[config.mk]
export PLATFORM = asap7
export DESIGN_NAME = fbs_sequencer
export DESIGN_NICKNAME = d
export VERILOG_FILES = /design/src/rtl/fbs_sequencer_pkg.sv /design/src/rtl/fbs_tmo_ctr.sv /design/src/rtl/fbs_sequencer.sv
export SDC_FILE = /design/constraint.sdc
export NUM_CORES = 1
export LEC_CHECK = 0
export CAP_MARGIN = 20
export CELL_PAD_IN_SITES_DETAIL_PLACEMENT = 0
export CELL_PAD_IN_SITES_GLOBAL_PLACEMENT = 1
export CORE_MARGIN = 2
export CORE_UTILIZATION = 50
export CORNER = TC
export CTS_CLUSTER_SIZE = 10
export DETAILED_ROUTE_END_ITERATION = 6
export DONT_BUFFER_PORTS = 1
export GPL_TIMING_DRIVEN = 1
export PLACE_DENSITY_LB_ADDON = 0.12
export SLEW_MARGIN = 20
export SYNTH_ARGS = -nofsm -noshare
export SYNTH_HDL_FRONTEND = slang
export SYNTH_SLANG_ARGS = --single-unit
export TNS_END_PERCENT = 5
[constraint.sdc]
# times in ps, capacitances in fF
create_clock -name clk -period 500 [get_ports clk]
set_clock_uncertainty 20 [all_clocks]
set_input_delay 50 -clock clk [delete_from_list [all_inputs] [get_ports clk]]
set_output_delay 50 -clock clk [all_outputs]
set_load 0.5 [all_outputs]
[src/rtl/fbs_sequencer_pkg.sv]
// Shared constants for the f-register backup sequencer: state encodings,
// fault codes and a small state-decode helper.
package fbs_sequencer_pkg;

    // FSM state encodings
    localparam logic [1:0] ST_IDLE  = 2'd0;
    localparam logic [1:0] ST_SAVE  = 2'd1;
    localparam logic [1:0] ST_LOAD  = 2'd2;
    localparam logic [1:0] ST_FAULT = 2'd3;

    // fault_code values
    localparam logic [1:0] FC_NONE      = 2'd0;
    localparam logic [1:0] FC_OVERFLOW  = 2'd1;
    localparam logic [1:0] FC_UNDERFLOW = 2'd2;
    localparam logic [1:0] FC_TIMEOUT   = 2'd3;

    // True while a transfer to or from fbs is in flight
    function automatic logic state_busy(input logic [1:0] st);
        return (st == ST_SAVE) || (st == ST_LOAD);
    endfunction

endpackage

[src/rtl/fbs_tmo_ctr.sv]
// Restore timeout counter: counts enabled cycles and flags the cycle that is
// the LIMIT-th enabled cycle since the last clear.
module fbs_tmo_ctr #(
    parameter int LIMIT = 8
) (
    input  logic clk,
    input  logic reset,
    input  logic clear,
    input  logic enable,
    output logic expired
);

    localparam int              CNT_W = $clog2(LIMIT + 1);
    localparam logic [CNT_W-1:0] LAST = CNT_W'(LIMIT - 1);
    localparam logic [CNT_W-1:0] ONE  = CNT_W'(1);

    logic [CNT_W-1:0] count;

    // Count completed enabled cycles; holds at LAST so it can never wrap
    always_ff @(posedge clk or posedge reset) begin
        if (reset) begin
            count <= {CNT_W{1'b0}};
        end else if (clear) begin
            count <= {CNT_W{1'b0}};
        end else if (enable && !expired) begin
            count <= count + ONE;
        end else begin
            count <= count;
        end
    end

    assign expired = enable && (count == LAST);

endmodule

[src/rtl/fbs_sequencer.sv]
// Sequences fbs backup/restore for CALL/RET: one-cycle backup pulses, held
// restore strobe, stack depth tracking, pipeline stall and fault trapping.
module fbs_sequencer
    import fbs_sequencer_pkg::*;
#(
    parameter int DEPTH   = 16,
    parameter int DEPTH_W = 5,
    parameter int RST_TMO = 8
) (
    input  logic               clk,
    input  logic               reset,
    input  logic               call_req,
    input  logic               ret_req,
    input  logic               clear_fault,
    input  logic               fbs_restore_out,
    output logic               fbs_backup,
    output logic               fbs_restore,
    output logic               call_ack,
    output logic               ret_ack,
    output logic               stall,
    output logic [DEPTH_W-1:0] depth,
    output logic               fault,
    output logic [1:0]         fault_code
);

    localparam logic [DEPTH_W-1:0] DEPTH_MAX  = DEPTH_W'(DEPTH);
    localparam logic [DEPTH_W-1:0] DEPTH_ONE  = DEPTH_W'(1);
    localparam logic [DEPTH_W-1:0] DEPTH_ZERO = {DEPTH_W{1'b0}};

    logic [1:0]         state;
    logic [1:0]         next_state;
    logic [1:0]         next_code;
    logic [DEPTH_W-1:0] next_depth;
    logic               tmo_expired;
    logic               in_load;
    logic               call_ok;
    logic               ret_ok;

    assign in_load = (state == ST_LOAD);

    // Counter is cleared outside LOAD and on the completing cycle so every
    // restore starts from zero
    fbs_tmo_ctr #(
        .LIMIT (RST_TMO)
    ) u_tmo (
        .clk     (clk),
        .reset   (reset),
        .clear   (!in_load || fbs_restore_out),
        .enable  (in_load),
        .expired (tmo_expired)
    );

    // Legal requests as seen from IDLE; call has priority over ret
    assign call_ok = call_req && (depth != DEPTH_MAX);
    assign ret_ok  = ret_req && !call_req && (depth != DEPTH_ZERO);

    // Next-state, next-depth and fault-code decode
    always_comb begin
        next_state = state;
        next_code  = fault_code;
        next_depth = depth;
        case (state)
            ST_IDLE: begin
                if (call_req) begin
                    if (depth == DEPTH_MAX) begin
                        next_state = ST_FAULT;
                        next_code  = FC_OVERFLOW;
                    end else begin
                        next_state = ST_SAVE;
                    end
                end else if (ret_req) begin
                    if (depth == DEPTH_ZERO) begin
                        next_state = ST_FAULT;
                        next_code  = FC_UNDERFLOW;
                    end else begin
                        next_state = ST_LOAD;
                    end
                end else begin
                    next_state = ST_IDLE;
                end
            end
            ST_SAVE: begin
                next_state = ST_IDLE;
                next_depth = depth + DEPTH_ONE;
            end
            ST_LOAD: begin
                if (fbs_restore_out) begin
                    next_state = ST_IDLE;
                    next_depth = depth - DEPTH_ONE;
                end else if (tmo_expired) begin
                    next_state = ST_FAULT;
                    next_code  = FC_TIMEOUT;
                end else begin
                    next_state = ST_LOAD;
                end
            end
            ST_FAULT: begin
                if (clear_fault) begin
                    next_state = ST_IDLE;
                    next_code  = FC_NONE;
                end else begin
                    next_state = ST_FAULT;
                end
            end
            default: begin
                next_state = ST_IDLE;
                next_code  = FC_NONE;
            end
        endcase
    end

    // State, depth and fault-code registers
    always_ff @(posedge clk or posedge reset) begin
        if (reset) begin
            state      <= ST_IDLE;
            depth      <= DEPTH_ZERO;
            fault_code <= FC_NONE;
        end else begin
            state      <= next_state;
            depth      <= next_depth;
            fault_code <= next_code;
        end
    end

    // Strobes are decoded from the state register so reset kills them at once
    assign fbs_backup  = (state == ST_SAVE);
    assign call_ack    = (state == ST_SAVE);
    assign fbs_restore = in_load;
    assign ret_ack     = in_load && fbs_restore_out;
    assign fault       = (state == ST_FAULT);
    assign stall       = state_busy(state) || ((state == ST_IDLE) && (call_ok || ret_ok));

endmodule
==> qor.csv, run 1 <==
metric,value,unit
status,finished clean,
htree_levels,1,
register_area,4.93,um^2
final_nets,110,
fp.dieH,8.91,um
hold_violations,0,
final_core_util,62.8,%
power.leakage,8.72,nW
clock_latency,43,ps
ant_nets,0,
cp_slowest_cell,DFFASRHQNx1,
grt_max_degree,14,
seq_area_frac_synth,40.9,%
relSlewSlack,64.9,%
dr_wl_m4,32,um
p_seq_share,35.0,%
min_path_type,primary input to async pin,
avgSynthCellArea,0.139,um^2
fmax,3150,MHz
fin_crit,317,ps
cp.arrival,321,ps
setup_viol,0,
switching_share,41.5,%
rsz0062_at_grt,false,
grt_pass1_wl,353,um
peakVddDrop,4420,uV
maxCapViolCount,0,
p_clk_share,14.3,%
fin_tns_setup,0,ps
gr-usage-all-layers,3.59,%
layout-drive-gt1-share,29.4,%
reg2reg_to,depth[4],
drtIter0Drc,22,
dpl_worst_slack,184,ps
gp_congestion,0.540,
ff2ff_path_depth,7,
tritoncts,done,
route.detailed.drc,0,
crit_type,register to register,
worstMarginPinSlew,112,ps
ios,19,
via_per_inst,5.99,
multiInputGateArea,5.99,um^2
path_clk_slew,27,ps
cts_made_buffers,3,
yosysWarnings,1,
ys_ff_latch,13,
port_buffers,0,
dr.pass1.iters,2,
dieWidth,8.91,um
overflow,0,
pwr-share-comb,50.7,%
drv_slew,0,
numClockSinks,13,
die_area,79.4,um^2
worstPathCellList,INVx3 -> NAND2x2 -> INVx2 -> FAx1 -> AND4x2 -> OA21x2 -> XNOR2x1,
routedWlPerCell,1.66,um
cp-end-kind,register,
r2r_start,state[1],
grt_pass1_vias,764,
core-area,22.1,um^2
max_stage_delay,80,ps
m2_length,75,um
setup_ws,183,ps
crit_fanout,6,
syn-instance-count,87,
p_switching,0.0738,mW
p_int,0.104,mW
synth_area,12.1,um^2
cts_resized,0,
synth_cell_types,29,
dpl_cell_area,13.3,um^2
finalWirelength,226,um
area_delta_synth_final,14.9,%
diodes,0,
critPathLaunchType,register,
required,504,ps
wl_m3,104,um
cts_hold_buf,2,
postLayoutCellArea,13.9,um^2
nFillCells,132,
dp_hpwl,182,um
r2r_slack,183,ps
clockBufferDepth,2,
cts_setup_buffers,0,
power_density,12900,nW/um^2
num_rows,17,
root_buffer,BUFx2,
vias,814,
start_util,54.7,%
report.power.total,0.178,mW
final.period_utilization,63.4,%
[registers in the layout, indices dropped and copies added (netlist names)]
register / count
fault_code: 2
u_tmo.count: 4
depth: 5
state: 2
[through the flow]
step	hold slack, ps	std cells
5_1_grt	7.19	136
4_1_cts	8.46	136
2_1_floorplan	35.2	99
6_report	7.60	136
3_3_place_gp	37.3	130
3_5_place_dp	37.8	130
[synthesized netlist by cell type (all sizes together)]
cell	instances	area, um^2
AO21	5	0.437
AOI22	1	0.146
OR4	1	0.117
OAI21	1	0.117
NOR3	1	0.160
AND4	6	0.656
OR2	1	0.175
XNOR2	5	0.860
AOI21	2	0.233
AO221	2	0.292
NOR2	1	0.0875
OR3	2	0.175
OA211	2	0.233
NAND2	4	0.408
DFFASRHQN	13	4.93
AND2	4	0.350
INV	17	0.802
BUF	3	0.292
TIEHI	1	0.0437
FA	1	0.204
OA21	6	0.612
AND3	8	0.729
[layout by cell type, fill, tap and decap left out, types with 3 or more instances in the layout]
master       instances
AND2x2               4
AND3x1               6
AND4x1               3
AND4x2               3
AO21x1               5
BUFx2                5
DFFASRHQNx1         13
INVx1               14
NAND2x1              3
OA21x2               6
TIEHIx1             13
XNOR2x1              4
[critical path: cells and delay by family (launching register included)]
kind	cells	cell delay, ps
DFF	1	80
adders and majority gates	1	43
buffers and inverters	2	42
AOI/OAI and AO/OA	1	24
xor gates and xnor gates	1	21
and+or+nand+nor	2	66
[per-layer routing]
layer | vias to the layer above | share of wire [%] | track usage, %
M5 | 0 | 5.8 | 1.78
M1 | 299 | - | -
M6 | 0 | 0 | 0
M4 | 12 | 14 | 2.53
M3 | 56 | 46 | 6.65
M7 | - | 0 | 0
M2 | 447 | 33 | 6.75
[area by class of cell]
type                            count  area share, %
Clock buffer                        4           3.05
Inverter                           17           5.79
Multi-Input combinational cell     53           43.3
Sequential cell                    13           35.6
Tap cell                           34           7.16
Tie cell                           13           4.11
Timing Repair Buffer                2           1.05
[cell families (layout without fill, tap and decap cells)]
kind of cell	Yosys count	in the layout	synth area share, %
compound gates	19	19	17.2
xor+xnor	5	5	7.13
fa+ha+maj	1	1	1.69
buf+inv	20	23	9.07
flops	13	13	40.9
other cells	1	13	0.363
simple gates	28	28	23.7
[power by group through the flow]
stage	combinational (mW)	clock (mW)	sequential (mW)
floorplan	0.0905	0	0.0581
global placement	0.0903	0	0.0633
detailed placement	0.0912	0	0.0634
CTS	0.0918	0.0256	0.0625
global route	0.0957	0.0266	0.0636
finish	0.0904	0.0254	0.0623
[how the worst max path moves through the flow]
stage | endpoint | startpoint | slack (ps)
after detailed placement | depth[4] | state[1] | 184
final | depth[4] | state[1] | 183
after floorplan | depth[4] | state[1] | 198
after global placement | depth[4] | state[1] | 187
after CTS | depth[4] | state[1] | 183
after global routing | depth[4] | state[0] | 171
Power figures use the tool's default switching activity.
==> run 2, diff against run 1 <==
--- a/config.mk
+++ b/config.mk
@@ -9,7 +9,7 @@
 export CELL_PAD_IN_SITES_DETAIL_PLACEMENT = 0
 export CELL_PAD_IN_SITES_GLOBAL_PLACEMENT = 1
 export CORE_MARGIN = 2
-export CORE_UTILIZATION = 50
+export CORE_UTILIZATION = 43
 export CORNER = TC
 export CTS_CLUSTER_SIZE = 10
 export DETAILED_ROUTE_END_ITERATION = 6
==> constraint.sdc (replaced) <==
# times in ps, capacitances in fF
create_clock -name clk -period 270 [get_ports clk]
set_clock_uncertainty 20 [all_clocks]
set_input_delay 27 -clock clk [delete_from_list [all_inputs] [get_ports clk]]
set_output_delay 27 -clock clk [all_outputs]
set_load 0.5 [all_outputs]
==> run 2 against run 1 <==
Against the previous run:
- the run now ends with setup timing unresolved
- final cell count rose by 18%
- global-route usage rose by 0.20 points
- register-to-register slack got worse by 180 ps
- worst hold slack got worse by 4.5 ps
- first-iteration DRC count fell by 32%
- power rose by 110%
- sequential power rose by 65%
- sequential cell count did not move
- clock power rose by 34%
- combinational power rose to 2.5 times the previous value
- largest power group unchanged
- highest routed layer unchanged
==> qor.csv, run 2 (synthesized netlist as in run 1, its figures left out) <==
metric,value,unit
final.period_utilization,102,%
crit_fanout,4,
worst-path-buf-inv,1,
start_util,44.9,%
relSlewSlack,77.7,%
die_area,86.4,um^2
register_area,4.93,um^2
cp-end-kind,output pin,
grt_pass1_wl,418,um
m4_usage,1.76,%
tritoncts,done,
max_stage_delay,63,ps
worst_path_dominant_cell_family,simple AND/OR/NAND/NOR gates,
routedWlPerCell,1.56,um
critPathLaunchType,register,
gp_congestion,0.518,
grt_max_degree,14,
r2r_slack,-0.5,ps
overflow,0,
largest_reg_flops,5,
report.power.total,0.367,mW
htree_levels,1,
numClockSinks,13,
dr.pass1.iters,3,
postLayoutCellArea,15.7,um^2
worstPathCellList,BUFx3 -> AND4x2 -> AND3x4 -> AO21x1 -> AOI21x1,
use_m2,7.17,%
hold_violations,0,
largestRegisters,"depth x5, u_tmo.count x4",
setup_ws,-5.41,ps
multiInputGateArea,6.09,um^2
path_clk_slew,24,ps
crit_type,register to output pin,
dp_hpwl,197,um
max_flop_register,depth,
status,"complete, but fails checks",
route.detailed.drc,0,
vias,905,
setup_viol,2,
grtUsagem3,7.25,%
cp_slowest_cell,DFFASRHQNx1,
dpl_cell_area,14.4,um^2
port_buffers,0,
num_rows,19,
min_path_type,primary input to register,
fin_crit,275,ps
layout-drive-gt1-share,41.5,%
wl_m3,120,um
ios,19,
via_per_inst,5.62,
final_nets,131,
area_delta_synth_final,30.0,%
ant_nets,0,
dieWidth,9.30,um
hold_slack,3.09,ps
worstMarginPinSlew,71.3,ps
power.leakage,10.8,nW
gr-usage-all-layers,3.79,%
maxCapViolCount,0,
final_cell_mix,"14 x INVx1, 14 x BUFx2, 13 x DFFASRHQNx1, 13 x TIEHIx1, 13 x BUFx3",
rsz0062_at_grt,true,
violations,setup timing,
power_density,23400,nW/um^2
cp.arrival,228,ps
diodes,0,
drv_slew,0,
clockBufferDepth,2,
dr_wl_m4,27,um
finalWirelength,251,um
fin_tns_setup,-5.90,ps
fmax,3630,MHz
peakVddDrop,8090,uV
required,223,ps
m2_length,87,um
grt_pass1_vias,880,
root_buffer,BUFx2,
drtIter0Drc,15,
core-area,26.9,um^2
clock_latency,42,ps
cts_made_buffers,3,
nFillCells,175,
fp.dieH,9.30,um
top_usage_layer,M3,
==> run 2: worst min-delay path: cells and delay by family <==
| family | cells | cell delay [ps] |
|---|---|---|
| AO/OA/AOI/OAI | 1 | 29 |
| buffers and inverters | 2 | 24 |
==> run 2: power breakdown <==
| group | leakage [nW] | internal [mW] | total (mW) | switching (mW) |
|---|---|---|---|---|
| registers | 2.19 | 0.0834 | 0.103 | 0.0194 |
| logic | 8.34 | 0.121 | 0.230 | 0.109 |
| clock network | 0.273 | 0.0151 | 0.0341 | 0.0191 |
==> run 2: path summary, 6_finish.rpt <==
check / start / to / depth (start not counted)
worst min register to register: fault_code[1] / fault_code[1] / 1
min in group asynchronous: reset / depth[2] / 4
worst min-delay path: clear_fault / state[0] / 3
worst max-delay path: depth[0] / stall / 5
max in group asynchronous: reset / u_tmo.count[2] / 4
worst max register to register: state[1] / depth[4] / 7
==> run 2: stage by stage <==
step	worst slack [ps]	std cells	utilization [%]
after floorplan	-24.0	99	-
after global placement	-2.00	145	53.5
after detailed placement	-2.44	145	53.5
after CTS	-6.22	161	58.3
after global routing	-13.4	161	58.3
final	-5.41	161	58.3
==> run 2: what timing repair did <==
action,CTS,global route
hold buffers,10,0
gates cloned,0,0
hold endpoints to repair,20,0
setup buffers,2,0
resized for setup,1,0
pin swaps,1,2
setup endpoints to repair,1,3
==> run 2: routing by layer <==
metal | vias to the layer above | share of wire, %
M5 | 0 | 6.4
M6 | 0 | 0
M7 | - | 0
M1 | 341 | -
M4 | 14 | 11
M3 | 40 | 48
M2 | 510 | 35
==> run 2: final cells by class <==
| class | instances | share of cell area, % |
|---|---|---|
| timing repair buffer | 23 | 11.9 |
| tie | 13 | 3.63 |
| clock buffer | 4 | 1.86 |
| multi-input combinational | 53 | 38.9 |
| sequential | 13 | 31.4 |
| tap | 38 | 7.07 |
| inverter | 17 | 5.21 |
==> run 3, diff against run 2 <==
==> constraint.sdc (replaced) <==
# times in ps, capacitances in fF
create_clock -name clk -period 270 [get_ports clk]
set_clock_uncertainty 20 [all_clocks]
set_input_delay 27 -clock clk [delete_from_list [all_inputs] [get_ports clk]]
set_output_delay 27 -clock clk [all_outputs]
set_load 5 [all_outputs]
==> run 3 against run 2 <==
Against the previous run:
- the run still ends with setup timing unresolved
- critical endpoint unchanged
- sequential share of layout area decreased by 1.4 points
- via count increased by 0.88%
- setup slack got worse by 12 ps
- combinational power increased by 28%
- sequential cell count unchanged
- maximum frequency decreased by 4.2%
- core utilization increased by 2.7 points
- clock power about the same
==> qor.csv, run 3 (synthesized netlist as in run 1, its figures left out) <==
metric,value,unit
fin_tns_setup,-23.0,ps
largest_reg_flops,5,
num_rows,19,
clockBufferDepth,2,
via_per_inst,5.40,
grt_pass1_vias,905,
vias,913,
setup_viol,3,
final_common_cell,BUFx3,
final_cell_mix,"21 x BUFx3, 14 x BUFx2, 13 x INVx1, 13 x DFFASRHQNx1, 13 x TIEHIx1",
grt_max_degree,14,
grt_pass1_wl,419,um
hold_violations,0,
root_buffer,BUFx2,
diodes,0,
critPathLaunch,depth[0],
worstMarginPinSlew,68.9,ps
dieWidth,9.30,um
cts_made_buffers,3,
gp_congestion,0.514,
dp_hpwl,193,um
min_path_type,primary input to async pin,
maxCapViolCount,0,
dr.pass1.iters,2,
tritoncts,done,
multiInputGateArea,6.09,um^2
cp-end-kind,output pin,
clock_latency,42,ps
r2r_start,depth[0],
die_area,86.4,um^2
power_density,26300,nW/um^2
critPathLaunchType,register,
ant_nets,0,
register_area,4.93,um^2
violations,setup timing,
drtIter0Drc,18,
power.leakage,12.0,nW
htree_levels,1,
area_delta_synth_final,36.0,%
fmax,3480,MHz
final_core_util,61.0,%
start_util,44.9,%
r2r_slack,-5,ps
numClockSinks,13,
ios,19,
final_nets,139,
max_flop_register,depth,
rsz0062_at_grt,true,
largestRegisters,"depth x5, u_tmo.count x4",
final.period_utilization,106,%
route.detailed.drc,0,
status,"complete, but fails checks",
port_buffers,0,
routedWlPerCell,1.46,um
peakVddDrop,8190,uV
nFillCells,179,
required,223,ps
gr-usage-all-layers,3.73,%
path_clk_slew,26,ps
drv_slew,0,
core-area,26.9,um^2
crit_type,register to output pin,
layout-drive-gt1-share,45.8,%
cp.arrival,240,ps
finalWirelength,247,um
relSlewSlack,78.5,%
setup_ws,-17.5,ps
fin_crit,287,ps
overflow,0,
fp.dieH,9.30,um
crit_fanout,3,
[run 3: changes by cell type in the layout (fill, tap and decap cells not counted)]
| cell | delta |
|---|---|
| INVx3 | -1 |
| INVx2 | +1 |
| BUFx3 | +8 |
| INVx1 | -1 |
| INVx4 | +1 |
[run 3: power by group]
group | switching (mW) | internal [mW]
registers | 0.0195 | 0.0834
logic | 0.158 | 0.136
clock network | 0.0193 | 0.0151
[run 3: per-layer routing]
layer / vias up / GRT usage, % / wire [um]
M1: 356 / - / -
M2: 508 / 6.88 / 88
M3: 37 / 7.77 / 122
M4: 12 / 1.43 / 22
M5: 0 / 2.06 / 12
M6: 0 / 0 / 0
M7: - / 0 / 0
[run 3: stage by stage]
step / instance area (um^2) / setup slack (ps) / hold WS, ps / power, mW / cells
final: 16.4 / -17.5 / 3.92 / 0.432 / 169
after global routing: 16.4 / -23.0 / 3.79 / 0.449 / 169
after CTS: 16.2 / -22.1 / 3.47 / 0.427 / 167
after detailed placement: 14.9 / -3.06 / 20.3 / 0.384 / 151
after global placement: 14.9 / -1.16 / 20.0 / 0.385 / 151
after floorplan: 12.6 / -32.0 / 12.6 / 0.323 / 99
[run 3: area by class of cell]
cell class                 count  area share (%)
clock buffer                   4            1.78
tap                           38            6.76
sequential                    13            30.0
timing repair buffer          31            15.6
tie                           13            3.47
inverter                      17            5.16
multi-input combinational     53            37.2
[run 3: critical path: stages, from the launching register on]
cell	delay, ps
DFFASRHQNx1	62
BUFx3	24
AND4x2	40
AND3x4	30
AO21x1	18
AOI21x1	23
[run 3: final timing paths]
path | end | cells past startpoint
worst max-delay path | stall | 5
worst min-delay path | state[0] | 4
worst max register to register | fault_code[1] | 7
worst min register to register | fault_code[0] | 1
max in group asynchronous | u_tmo.count[3] | 4
min in group clk | state[1] | 3
[run 3: what timing repair did]
action                                  CTS  global route
setup buffers                             2             2
hold buffers                             10             0
endpoints found under the setup margin    1             5
resized for setup                         1             1
pin swaps                                 4             4
hold endpoints to repair                 20             0
